**config.mk**
```make
export PLATFORM = ihp-sg13g2
export DESIGN_NAME = instr_decode_stage
export DESIGN_NICKNAME = d
export VERILOG_FILES = /design/src/rtl/instr_decode_stage.sv
export SDC_FILE = /design/constraint.sdc
export NUM_CORES = 1
export LEC_CHECK = 0
export BUFFER_PORTS_ARGS = -buffer_cell sg13g2_buf_4
export CAP_MARGIN = 20
export CORE_UTILIZATION = 55
export DETAILED_ROUTE_END_ITERATION = 10
export HOLD_SLACK_MARGIN = 0.02
export PLACE_DENSITY = 0.86
export SLEW_MARGIN = 10
export SYNTH_ARGS = -nofsm -noshare
export SYNTH_HDL_FRONTEND = slang
export SYNTH_SLANG_ARGS = --single-unit
```
**constraint.sdc**
```tcl
create_clock -name clk -period 2.05 [get_ports clk]
set_input_delay 0 -clock clk [delete_from_list [all_inputs] [get_ports clk]]
set_output_delay 0 -clock clk [all_outputs]
set_load 0.01 [all_outputs]
```
**src/rtl/instr_decode_stage.sv**
```systemverilog
// RV32I subset decoder (addi/add/beq/jal) feeding a small FIFO of decoded records.
// Optional macro DECODE_ILLEGAL_TRAP_EN: sticky trap on illegal push, blocks further input.
module instr_decode_stage #(
   parameter int DATA_WIDTH = 32,
   parameter int DIR_WIDTH  = 5,
   parameter int FIFO_DEPTH = 2,
   parameter int CNT_WIDTH  = 16
) (
   input  logic                  clk,
   input  logic                  arst_n,
   input  logic                  in_valid,
   output logic                  in_ready,
   input  logic [DATA_WIDTH-1:0] in_instr,
   output logic                  dec_valid,
   input  logic                  dec_ready,
   output logic [1:0]            dec_op,
   output logic [DIR_WIDTH-1:0]  dec_rd,
   output logic [DIR_WIDTH-1:0]  dec_rs1,
   output logic [DIR_WIDTH-1:0]  dec_rs2,
   output logic [DATA_WIDTH-1:0] dec_imm,
   output logic                  dec_illegal,
   output logic [CNT_WIDTH-1:0]  dec_count,
   output logic                  trap
);

   localparam int PTR_W = (FIFO_DEPTH > 1) ? $clog2(FIFO_DEPTH) : 1;
   localparam int OCC_W = $clog2(FIFO_DEPTH) + 1;

   localparam logic [6:0] OPC_ADDI = 7'b0010011;
   localparam logic [6:0] OPC_ADD  = 7'b0110011;
   localparam logic [6:0] OPC_BEQ  = 7'b1100011;
   localparam logic [6:0] OPC_JAL  = 7'b1101111;

   localparam logic [1:0] OP_ADDI = 2'd0;
   localparam logic [1:0] OP_ADD  = 2'd1;
   localparam logic [1:0] OP_BEQ  = 2'd2;
   localparam logic [1:0] OP_JAL  = 2'd3;

   typedef struct packed {
      logic [1:0]            op;
      logic [DIR_WIDTH-1:0]  rd;
      logic [DIR_WIDTH-1:0]  rs1;
      logic [DIR_WIDTH-1:0]  rs2;
      logic [DATA_WIDTH-1:0] imm;
      logic                  illegal;
   } rec_t;

   rec_t                 new_rec;
   rec_t                 head_rec;
   rec_t                 out_rec_reg;
   rec_t                 mem_reg [FIFO_DEPTH];
   logic [PTR_W-1:0]     wr_ptr_reg, wr_ptr_next;
   logic [PTR_W-1:0]     rd_ptr_reg, rd_ptr_next;
   logic [OCC_W-1:0]     occ_reg, occ_next;
   logic                 dec_valid_reg;
   logic [CNT_WIDTH-1:0] dec_count_reg;
   logic                 has_space;
   logic                 push;
   logic                 pop;

   logic [2:0] funct3;
   logic [6:0] funct7;
   assign funct3 = in_instr[14:12];
   assign funct7 = in_instr[31:25];

   // Anything that is not a fully matching encoding decodes to an all-zero illegal record.
   always_comb begin
      new_rec = '0;
      case (in_instr[6:0])
         OPC_ADDI: begin
            if (funct3 == 3'b000) begin
               new_rec.op  = OP_ADDI;
               new_rec.rd  = DIR_WIDTH'(in_instr[11:7]);
               new_rec.rs1 = DIR_WIDTH'(in_instr[19:15]);
               new_rec.imm = {{(DATA_WIDTH-12){in_instr[31]}}, in_instr[31:20]};
            end else begin
               new_rec.illegal = 1'b1;
            end
         end
         OPC_ADD: begin
            if (funct3 == 3'b000 && funct7 == 7'b0000000) begin
               new_rec.op  = OP_ADD;
               new_rec.rd  = DIR_WIDTH'(in_instr[11:7]);
               new_rec.rs1 = DIR_WIDTH'(in_instr[19:15]);
               new_rec.rs2 = DIR_WIDTH'(in_instr[24:20]);
            end else begin
               new_rec.illegal = 1'b1;
            end
         end
         OPC_BEQ: begin
            if (funct3 == 3'b000) begin
               new_rec.op  = OP_BEQ;
               new_rec.rs1 = DIR_WIDTH'(in_instr[19:15]);
               new_rec.rs2 = DIR_WIDTH'(in_instr[24:20]);
               new_rec.imm = {{(DATA_WIDTH-13){in_instr[31]}}, in_instr[31], in_instr[7],
                              in_instr[30:25], in_instr[11:8], 1'b0};
            end else begin
               new_rec.illegal = 1'b1;
            end
         end
         OPC_JAL: begin
            new_rec.op  = OP_JAL;
            new_rec.rd  = DIR_WIDTH'(in_instr[11:7]);
            new_rec.imm = {{(DATA_WIDTH-21){in_instr[31]}}, in_instr[31], in_instr[19:12],
                           in_instr[20], in_instr[30:21], 1'b0};
         end
         default: new_rec.illegal = 1'b1;
      endcase
   end

   assign has_space = (occ_reg < OCC_W'(FIFO_DEPTH));
   assign push      = in_valid & in_ready;
   assign pop       = dec_valid_reg & dec_ready;

`ifdef DECODE_ILLEGAL_TRAP_EN
   logic trap_reg;

   always_ff @(posedge clk or negedge arst_n) begin
      if (!arst_n) begin
         trap_reg <= 1'b0;
      end else if (push && new_rec.illegal) begin
         trap_reg <= 1'b1;
      end
   end

   assign trap     = trap_reg;
   assign in_ready = has_space & ~trap_reg;
`else
   assign trap     = 1'b0;
   assign in_ready = has_space;
`endif

   always_comb begin
      wr_ptr_next = wr_ptr_reg;
      rd_ptr_next = rd_ptr_reg;
      occ_next    = occ_reg;
      if (push) begin
         wr_ptr_next = wr_ptr_reg + PTR_W'(1);
      end
      if (pop) begin
         rd_ptr_next = rd_ptr_reg + PTR_W'(1);
      end
      case ({push, pop})
         2'b10:   occ_next = occ_reg + OCC_W'(1);
         2'b01:   occ_next = occ_reg - OCC_W'(1);
         default: occ_next = occ_reg;
      endcase
   end

   // The slot being written this edge can only be the next head when the queue would
   // otherwise be empty, so forward the fresh record instead of the stale storage.
   always_comb begin
      head_rec = mem_reg[rd_ptr_next];
      if (push && (wr_ptr_reg == rd_ptr_next)) begin
         head_rec = new_rec;
      end
   end

   always_ff @(posedge clk) begin
      if (push) begin
         mem_reg[wr_ptr_reg] <= new_rec;
      end
   end

   always_ff @(posedge clk or negedge arst_n) begin
      if (!arst_n) begin
         wr_ptr_reg    <= '0;
         rd_ptr_reg    <= '0;
         occ_reg       <= '0;
         dec_valid_reg <= 1'b0;
         out_rec_reg   <= '0;
         dec_count_reg <= '0;
      end else begin
         wr_ptr_reg    <= wr_ptr_next;
         rd_ptr_reg    <= rd_ptr_next;
         occ_reg       <= occ_next;
         dec_valid_reg <= (occ_next != '0);
         if (occ_next != '0) begin
            out_rec_reg <= head_rec;
         end
         if (pop) begin
            dec_count_reg <= dec_count_reg + CNT_WIDTH'(1);
         end
      end
   end

   assign dec_valid   = dec_valid_reg;
   assign dec_op      = out_rec_reg.op;
   assign dec_rd      = out_rec_reg.rd;
   assign dec_rs1     = out_rec_reg.rs1;
   assign dec_rs2     = out_rec_reg.rs2;
   assign dec_imm     = out_rec_reg.imm;
   assign dec_illegal = out_rec_reg.illegal;
   assign dec_count   = dec_count_reg;

endmodule

```
# Yosys cells after proc, flatten, opt, wreduce, memory -nomap -nowiden
# Memory sizes are Yosys's and may differ from the RTL's. A register that Yosys moved wholly into a read port is not among the register bits.
# Index checks and enable logic that the tools add are counted.
dict set report classes {
  n_addsub 5
  magnitude_cmp 1
  eq_ne 6
  n_mux 17
  bitwise 2
  n_reduce_logical 6
}
# cell count
set op_table {}
lappend op_table {{$pmux 32 s3} 1}
lappend op_table {{$mux 42} 1}
lappend op_table {{$mux 32} 1}
lappend op_table {{$pmux 5 s3} 2}
lappend op_table {{$add 16x1->16 const B} 1}
lappend op_table {{$mux 16} 1}
lappend op_table {{$eq 7x7->1 const B} 2}
lappend op_table {{$mux 10} 1}
lappend op_table {{$pmux 5 s2} 1}
lappend op_table {{$pmux 2 s4} 1}
lappend op_table {{$eq 7x5->1 const B} 1}
lappend op_table {{$eq 7x6->1 const B} 1}
lappend op_table {{$logic_not 7->1} 1}
lappend op_table {{$mux 1} 5}
lappend op_table {{$pmux 2 s2} 1}
lappend op_table {{$logic_not 3->1} 1}
lappend op_table {{$pmux 1 s3} 1}
lappend op_table {{$add 1x1->1 const B} 2}
lappend op_table {{$add 2x1->2 const B} 1}
lappend op_table {{$and 1x1->1} 2}
lappend op_table {{$eq 2x1->1 const B} 1}
lappend op_table {{$eq 2x2->1 const B} 1}
lappend op_table {{$lt 2x2->1 const B} 1}
lappend op_table {{$mux 2} 1}
lappend op_table {{5 further kinds} 5}
dict set report word_totals {
  ff_bits 21
  ramBits 100
  in_bits 36
  output_inout_bits 69
  wordCells 43
  n_memories 1
}
# name depth word_bits rd rd_clocked_by_memory_dff wr line
set memory_table {}
lappend memory_table {mem_reg 2 50 1 1 1 51} ;# rec_t mem_reg [FIFO_DEPTH];

# Longest topological paths before layout
# Gate-level depths: netlist of run 1.
dict set report logic_depth {
  ltp_word 5
  depth_mapped 9
  ltp_nobuf 6
}

# Worst setup path after synthesis of run 1
# Ideal clock, no wire load.
dict set report synth_path {
  path_kind {register -> register}
  startpoint {reg dec_valid_reg (netlist: dec_valid)}
  endpoint {reg, netlist name dec_op[1]}
  setup_ps 122
  arrival_time_ps 1125
  required_ps 1928
  setup_slack_ps 804
  stages_incl_launch_ff 9
  n_path_buf 3
  synth_period_minus_slack_ps 1246
  path_cell_list {dfrbpq_1 nand2_2 xor2_1 buf_4 mux2_1 buf_4 buf_8 mux2_1 mux2_1}
}
dict set report synth_via {
  elab_chain_cells 4
  elab_cells_between_ends 6
  classes_between {eq/ne (2); mux (2); bitwise (1); reduce/logical (1)}
}
# element line
set synth_lines {}
lappend synth_lines {{from (decl)} 55} ;# logic dec_valid_reg;
lappend synth_lines {{from (signal assigned)} 177} ;# dec_valid_reg <= (occ_next != '0);
lappend synth_lines {{$and 1x1->1 (*)} 113} ;# assign pop = dec_valid_reg & dec_ready;
lappend synth_lines {{$eq 2x1->1 / $eq 2x2->1 (equally long branches)} 143} ;# case ({push, pop})
lappend synth_lines {{$pmux 2 s2} 143}
lappend synth_lines {{$reduce_bool 2->1} 178} ;# if (occ_next != '0) begin
# Every way passes the cells marked *; elsewhere a longest branch is shown, timed or not.
# A chain may end at the register's enable or synchronous reset.

# Worst setup path after layout of run 1
dict set report layout_path {
  startpoint {reg occ_reg[1]}
  endpoint {reg, netlist name dec_op[0]}
}
dict set report layout_via {
  elab_chain_cells 5
  elab_cells_between_ends 8
  classes_between {add/sub (2); order compare (1); eq/ne (2); mux (1); bitwise (1); reduce/logical (1)}
}
# element line
set layout_lines {}
lappend layout_lines {{from (decl)} 54} ;# logic [OCC_W-1:0] occ_reg, occ_next;
lappend layout_lines {{from (signal assigned)} 176} ;# occ_reg <= occ_next;
lappend layout_lines {{$lt 2x2->1} 111} ;# assign has_space = (occ_reg < OCC_W'(FIFO_DEPTH));
lappend layout_lines {{$and 1x1->1} 112} ;# assign push = in_valid & in_ready;
lappend layout_lines {{$eq 2x1->1 / $eq 2x2->1 (equally long branches)} 143}
lappend layout_lines {{$pmux 2 s2 (*)} 143}
lappend layout_lines {{$reduce_bool 2->1 (*)} 178}
# Marks and branches as above.

==> results of run 1 <==
[kinds of logic (layout without fill, tap and decap cells)]
kind of cell | Yosys count | count (layout) | synth area share (%)
simple gates | 214 | 214 | 14.72
compound gates | 166 | 166 | 12.76
flops | 138 | 138 | 54.91
buf+inv | 80 | 276 | 5.291
mux | 66 | 66 | 9.726
xor+xnor | 21 | 21 | 2.476
other cells | 2 | 79 | 0.1179
[metrics by stage]
| step | setup WS (ns) | utilization (%) |
|---|---|---|
| final | 0.2499 | 74.31 |
| after global routing | 0.1040 | 74.31 |
| after CTS | 0.2789 | 74.31 |
| after detailed placement | 0.3670 | 65.00 |
| after global placement | 0.4528 | 65.00 |
| after floorplan | 0.8037 | - |
[cell usage in the layout, fill, tap and decap left out, drive strengths merged, types with 3 or more instances in the layout]
master	netlist	final
or3	9	9
or2	3	3
xor2	7	7
dlygate4sd3	0	30
nor4	4	4
nor2b	12	12
nor2	10	10
and2	4	4
nand3	15	15
o21ai	128	128
a22oi	14	14
buf	62	218
nand4	9	9
a21oi	16	16
mux2	66	66
dfrbpq	138	138
tiehi	1	78
nand2	128	128
a221oi	6	6
xnor2	14	14
nand2b	8	8
inv	18	28
nor3	5	5
[worst reg2reg max path: cells and delay by family, from the launching register on]
family,cells,stage delay [ns]
AO/OA/AOI/OAI,1,0.08
buffers and inverters,2,0.34
flip-flops,1,0.21
multiplexers,1,0.33
AND/OR/NAND/NOR,3,0.72
[area by class of cell]
cell class                      instances  area share (%)
Timing Repair Buffer                  199           15.14
Tie cell                               79           3.506
Clock inverter                         10          0.3329
Clock buffer                           49           9.198
Multi-Input combinational cell        467           29.88
Sequential cell                       138           41.34
Inverter                               18          0.5991
[final timing paths]
kind / start / endpoint / slack [ns] / cells past startpoint
worst max-delay path: occ_reg[1] / dec_op[0] / 0.25 / 7
min in group asynchronous: arst_n / dec_rs1[3] / 0.23 / 2
worst max register to register: occ_reg[1] / dec_op[0] / 0.25 / 7
worst min register to register: dec_count[15] / dec_count[15] / 0.28 / 1
worst min-delay path: in_instr[6] / mem_reg[1][1] / 0.05 / 5
max in group asynchronous: arst_n / dec_rs2[2] / 1.24 / 4
[repair_timing]
action	CTS	global route
hold buffers	30	0
endpoints found under the hold margin	94	0
gates resized for setup	0	0
[power groups by stage]
| stage | registers, W | logic [W] | clock network, W |
|---|---|---|---|
| after floorplan | 0.00450 | 0.00131 | 0 |
| after global placement | 0.00449 | 0.00215 | 0 |
| after detailed placement | 0.00450 | 0.00219 | 0 |
| after CTS | 0.00448 | 0.00225 | 0.00331 |
| after global routing | 0.00451 | 0.00243 | 0.00344 |
| final | 0.00447 | 0.00226 | 0.00330 |
[per-layer routing]
layer	vias up	wire [um]
Metal1	2928	-
Metal2	2737	13780
Metal3	178	11500
Metal4	0	929
Metal5	-	0
==> metrics.csv, run 1 <==
metric,value,unit
status,finished with violations,
violations_in_the_final_reports,fanout limit,
max_stage_delay,0.33,ns
grt_overflow,0,
setup.worst_path.start_class,flop,
antennaDiodeCount,0,
post_layout_nonfiller_instances,960,
yosysTopAreaCellShare,54.91,%
multi_input_area,4886,um^2
timing.critical_path.buf_inv,2,
die_width,184.6,um
cts-htree-levels,5,
detail_route.wirelength,26210,um
dpl.hpwl,18560,um
dp.cells,871,
post_drt_wl_per_cell,27.30,um
synthDominantAreaCellType,dfrbpq_1,
maxCapViolations,0,
cp_common_cell,buf_1,
switching_power_share_of_the_total,23.07,%
setup-violations-final,0,
placementRows,39,
floorplan.core_area,22010,um^2
drt_first_iter_violations,443,
post_synth_main_area_contributors,"dfrbpq_1, mux2_1, o21ai_1, nand2_1, buf_1",
die_area,34080,um^2
finalCriticalPeriod,1.800,ns
post_dp_cell_area,14300,um^2
power.net_switching,0.002315,W
total_power,0.01003,W
drv_fanout,1,
grt_max_degree,17,
max_ffs_per_register,78,
max-vdd-ir-drop,0.01010,V
nNetsFinal,988,
port-buffer-count,103,
yosysMostFrequentCell,dfrbpq_1,
yosysSeqAreaShare,54.91,%
gp_congestion,0.5500,
yosys_register_bits,138,
slew_headroom,82.39,%
drive_gt1_share,16.88,%
synth_cell_type_count,35,
sequential_cell_area,6760,um^2
drt_pre_antenna_iters,4,
clock_tree.buffer_depth,3,
leakage,502.8,nW
clock_sink_count,138,
timing_worst_setup_path_type,reg -> reg,
crit_path_top_delay_cell,mux2_1,
final_design_area_no_fill,16350,um^2
path_max_fanout,8,
drt_drc_violations_left,0,
clock_latency_on_the_worst_skew_pair,0.37,ns
hold_path.class,in -> reg,
timing.critical_path.to_type,flop,
tritoncts,done,
grt_antenna_before_repair,0,
global_route.usage.metal3,16.21,%
timing.critical_path.max_delay_family,simple AND/OR/NAND/NOR gates,
pwr-share-comb,22.5,%
groute.layer.metal4.usage,0.1976,%
cell_count_after_synthesis,687,
grt_first_pass_wirelength,41430,um
power.internal,0.007718,W
synth.yosys.warnings,1,
drt.antenna.violating_nets,0,
fillerInstances,863,
finalHoldViolCount,0,
max_slew.worst_pin.slew,0.4415,ns
worstPathCellList,nor2b_1 -> nand2_1 -> mux2_1 -> buf_1 -> buf_1 -> nor3_1 -> o21ai_1,
grt_util_all_layers,10.55,%
n_tap_cell,0,
mappedNetlistArea,12310,um^2
syn2layout_area_growth,32.82,%
data_arrival_time_of_the_critical_path,2.04,ns
part_of_the_cycle_the_worst_path_needs,87.81,%
cts_made_buffers,49,
final.setup_skew,0.01019,ns
power.clock.fraction,32.9,%
post_drt_via_cell_ratio,6.086,
clk_pin_slew_worst_paths,0.02,ns
power_frac_seq,44.6,%
boundaryPins,105,
report.final.slew_viol_count,0,
initial_core_util,55.95,%
final_hold_slack,0.05358,ns
grt.metal2_usage,26.94,%
clockRootBuffer,buf_8,
synth_top_flop_cell,dfrbpq_1,
post_cts_setup_buffer_count,0,
most_used_layer_global_route,Metal2,
synth_common_cells,"dfrbpq_1, o21ai_1, nand2_1",
grt_pass1_vias,5981,
routed-via-count,5843,
pwr_density_cell,613.5,nW/um^2
grt_setup_unrepaired,no,
crit_required,2.29,ns
dieHeight,184.6,um
synthesis.area_per_instance,17.92,um^2
fmaxAchievable,555.5,MHz
fin_tns_setup,0,ns
No activity file was read; power rests on OpenSTA's default activity.
==> run 2, diff against run 1 <==
--- a/config.mk
+++ b/config.mk
@@ -7,10 +7,10 @@
 export LEC_CHECK = 0
 export BUFFER_PORTS_ARGS = -buffer_cell sg13g2_buf_4
 export CAP_MARGIN = 20
-export CORE_UTILIZATION = 55
+export CORE_UTILIZATION = 60
 export DETAILED_ROUTE_END_ITERATION = 10
 export HOLD_SLACK_MARGIN = 0.02
-export PLACE_DENSITY = 0.86
+export PLACE_DENSITY = 0.92
 export SLEW_MARGIN = 10
 export SYNTH_ARGS = -nofsm -noshare
 export SYNTH_HDL_FRONTEND = slang
==> metrics.csv, run 2 (synthesized netlist as in run 1, its figures left out) <==
metric,value,unit,change
status,finished with violations,,
violations_in_the_final_reports,fanout limit,,
metal2_length,15540,um,+13%
antennaDiodeCount,0,,unchanged
fin_tns_setup,0,ns,unchanged
post_layout_nonfiller_instances,959,,-0.10%
grt_antenna_before_repair,0,,unchanged
dpl.hpwl,19310,um,+4.0%
tritoncts,done,,
clock_latency_on_the_worst_skew_pair,0.37,ns,about the same
final.setup.worst_slack,0.2231,ns,-0.02688 ns
power.net_switching,0.002437,W,+5.3%
finalHoldViolCount,0,,unchanged
drt_first_iter_violations,532,,+20%
n_tap_cell,0,,unchanged
fmaxAchievable,547.4,MHz,-1.5%
metal3WireLength,11270,um,-2.0%
gp_congestion,0.5373,,-2.3%
drv_fanout,1,,unchanged
dr.max_layer_used,Metal5,,
boundaryPins,105,,unchanged
max-vdd-ir-drop,0.009268,V,-8.2%
timing_worst_setup_path_type,reg -> reg,,
report.final.slew_viol_count,0,,unchanged
cts-resized-gates,0,,unchanged
clk_pin_slew_worst_paths,0.03,ns,about the same
port-buffer-count,103,,unchanged
maxCapViolations,0,,unchanged
drt_pre_antenna_iters,5,,+1
grt_setup_unrepaired,no,,
timing.critical_path.to_type,flop,,
grt_pass1_vias,6097,,+1.9%
pwr_density_cell,622.6,nW/um^2,+1.5%
detail_route.wirelength,29260,um,+12%
grt_util_all_layers,12.51,%,+2.0 points
clock_sink_count,138,,unchanged
cts-htree-levels,5,,unchanged
dieHeight,178.3,um,-3.5%
die_area,31770,um^2,-6.8%
clockRootBuffer,buf_8,,
grt_overflow,0,,unchanged
layout.cells.most_common_list,"dfrbpq_1, o21ai_1, nand2_1, buf_4, tiehi",,
dp.cells,871,,unchanged
slew_headroom,80.23,%,-2.2 points
placementRows,37,,-5.1%
pwr-share-comb,23.0,%,+0.5 points
post-place-ws,0.3866,ns,+0.01961 ns
setup-violations-final,0,,unchanged
grt_first_pass_wirelength,44960,um,+8.5%
grt_max_degree,17,,unchanged
max_ffs_per_register,78,,unchanged
max_slew.worst_pin.slew,0.4958,ns,+0.05431 ns
setup.worst_path.start_class,flop,,
part_of_the_cycle_the_worst_path_needs,89.12,%,+1.3 points
drt_drc_violations_left,0,,unchanged
final.setup_skew,0.01120,ns,+0.001013 ns
metal4_wirelength,2419,um,+160%
power.clock.fraction,32.8,%,about the same
leakage,384.3,nW,-24%
die_width,178.3,um,-3.5%
total_power,0.01017,W,+1.3%
path_max_fanout,8,,unchanged
clock_tree.buffer_depth,3,,unchanged
switching_power_share_of_the_total,23.98,%,+0.90 points
drt.antenna.violating_nets,0,,unchanged
post_drt_wl_per_cell,30.51,um,+12%
nNetsFinal,987,,-0.10%
initial_core_util,61.75,%,+5.8 points
postLayoutCoreUtil,81.89,%,+7.6 points
power.internal,0.007728,W,+0.13%
power_frac_seq,44.3,%,-0.3 points
layout.cells.most_common,dfrbpq_1,,
crit_required,2.26,ns,-0.03 ns
floorplan.core_area,19940,um^2,-9.4%
post_drt_via_cell_ratio,6.464,,+6.2%
finalCriticalPeriod,1.827,ns,+0.02688 ns
hold_path.class,in -> reg,,
syn2layout_area_growth,32.61,%,
drive_gt1_share,16.68,%,-0.19 points
routed-via-count,6199,,+6.1%
cts_made_buffers,49,,unchanged
data_arrival_time_of_the_critical_path,2.04,ns,about the same
[run 2: cell count changes in the layout (fill, tap and decap cells not counted), sizes merged]
cell	change
dlygate4sd3	-1
[run 2: timing repair]
action,CTS,global route
setup buffers,0,0
hold buffers,29,0
endpoints found under the hold margin,98,0
[run 2: cell type report]
type	count	area, um^2
clock buffer	49	1504
clock inverter	10	54.43
fill	649	3611
inverter	18	97.98
multi-input combinational	467	4886
sequential	138	6760
tie	79	573.4
timing repair buffer	198	2451
[run 2: per-layer routing]
metal | vias up | GRT usage (%)
Metal5 | - | 0
Metal4 | 9 | 0.8538
Metal3 | 356 | 16.65
Metal2 | 2914 | 34.62
Metal1 | 2920 | -
[run 2: path summary, 6_finish.rpt]
| path | start | to | slack [ns] | depth (start not counted) |
|---|---|---|---|---|
| max in group asynchronous | arst_n | dec_count[10] | 1.11 | 5 |
| setup / recovery | dec_valid | dec_imm[6] | 0.22 | 8 |
| hold reg to reg | mem_reg[1][37] | mem_reg[1][37] | 0.28 | 2 |
| min in group asynchronous | arst_n | wr_ptr_reg | 0.22 | 2 |
| setup reg to reg | dec_valid | dec_imm[6] | 0.22 | 8 |
| hold / removal | in_instr[1] | mem_reg[0][1] | 0.06 | 5 |
[run 2: worst max-delay path, stage by stage, from the launching register on]
cell and delay [ns]:
dfrbpq_1 0.24, nand2_2 0.18, xor2_1 0.14, a21o_1 0.23, inv_1 0.23, buf_2 0.20, buf_1 0.22, o21ai_1 0.09
o21ai_1 0.14
[run 2: per-stage QoR]
stage          area, um^2  hold WS, ns
2_1_floorplan       12870      0.09701
3_3_place_gp        14300       0.1970
3_5_place_dp        14300       0.2045
4_1_cts             16330      0.02467
5_1_grt             16330      0.05145
6_report            16330      0.05775
[run 2: power by group through the flow]
stage               combinational [W]  sequential [W]  clock [W]
detailed placement            0.00220         0.00451          0
CTS                           0.00229         0.00449    0.00331
global route                  0.00250         0.00453    0.00346
global placement              0.00214         0.00448          0
floorplan                     0.00131         0.00450          0
finish                        0.00233         0.00450    0.00333
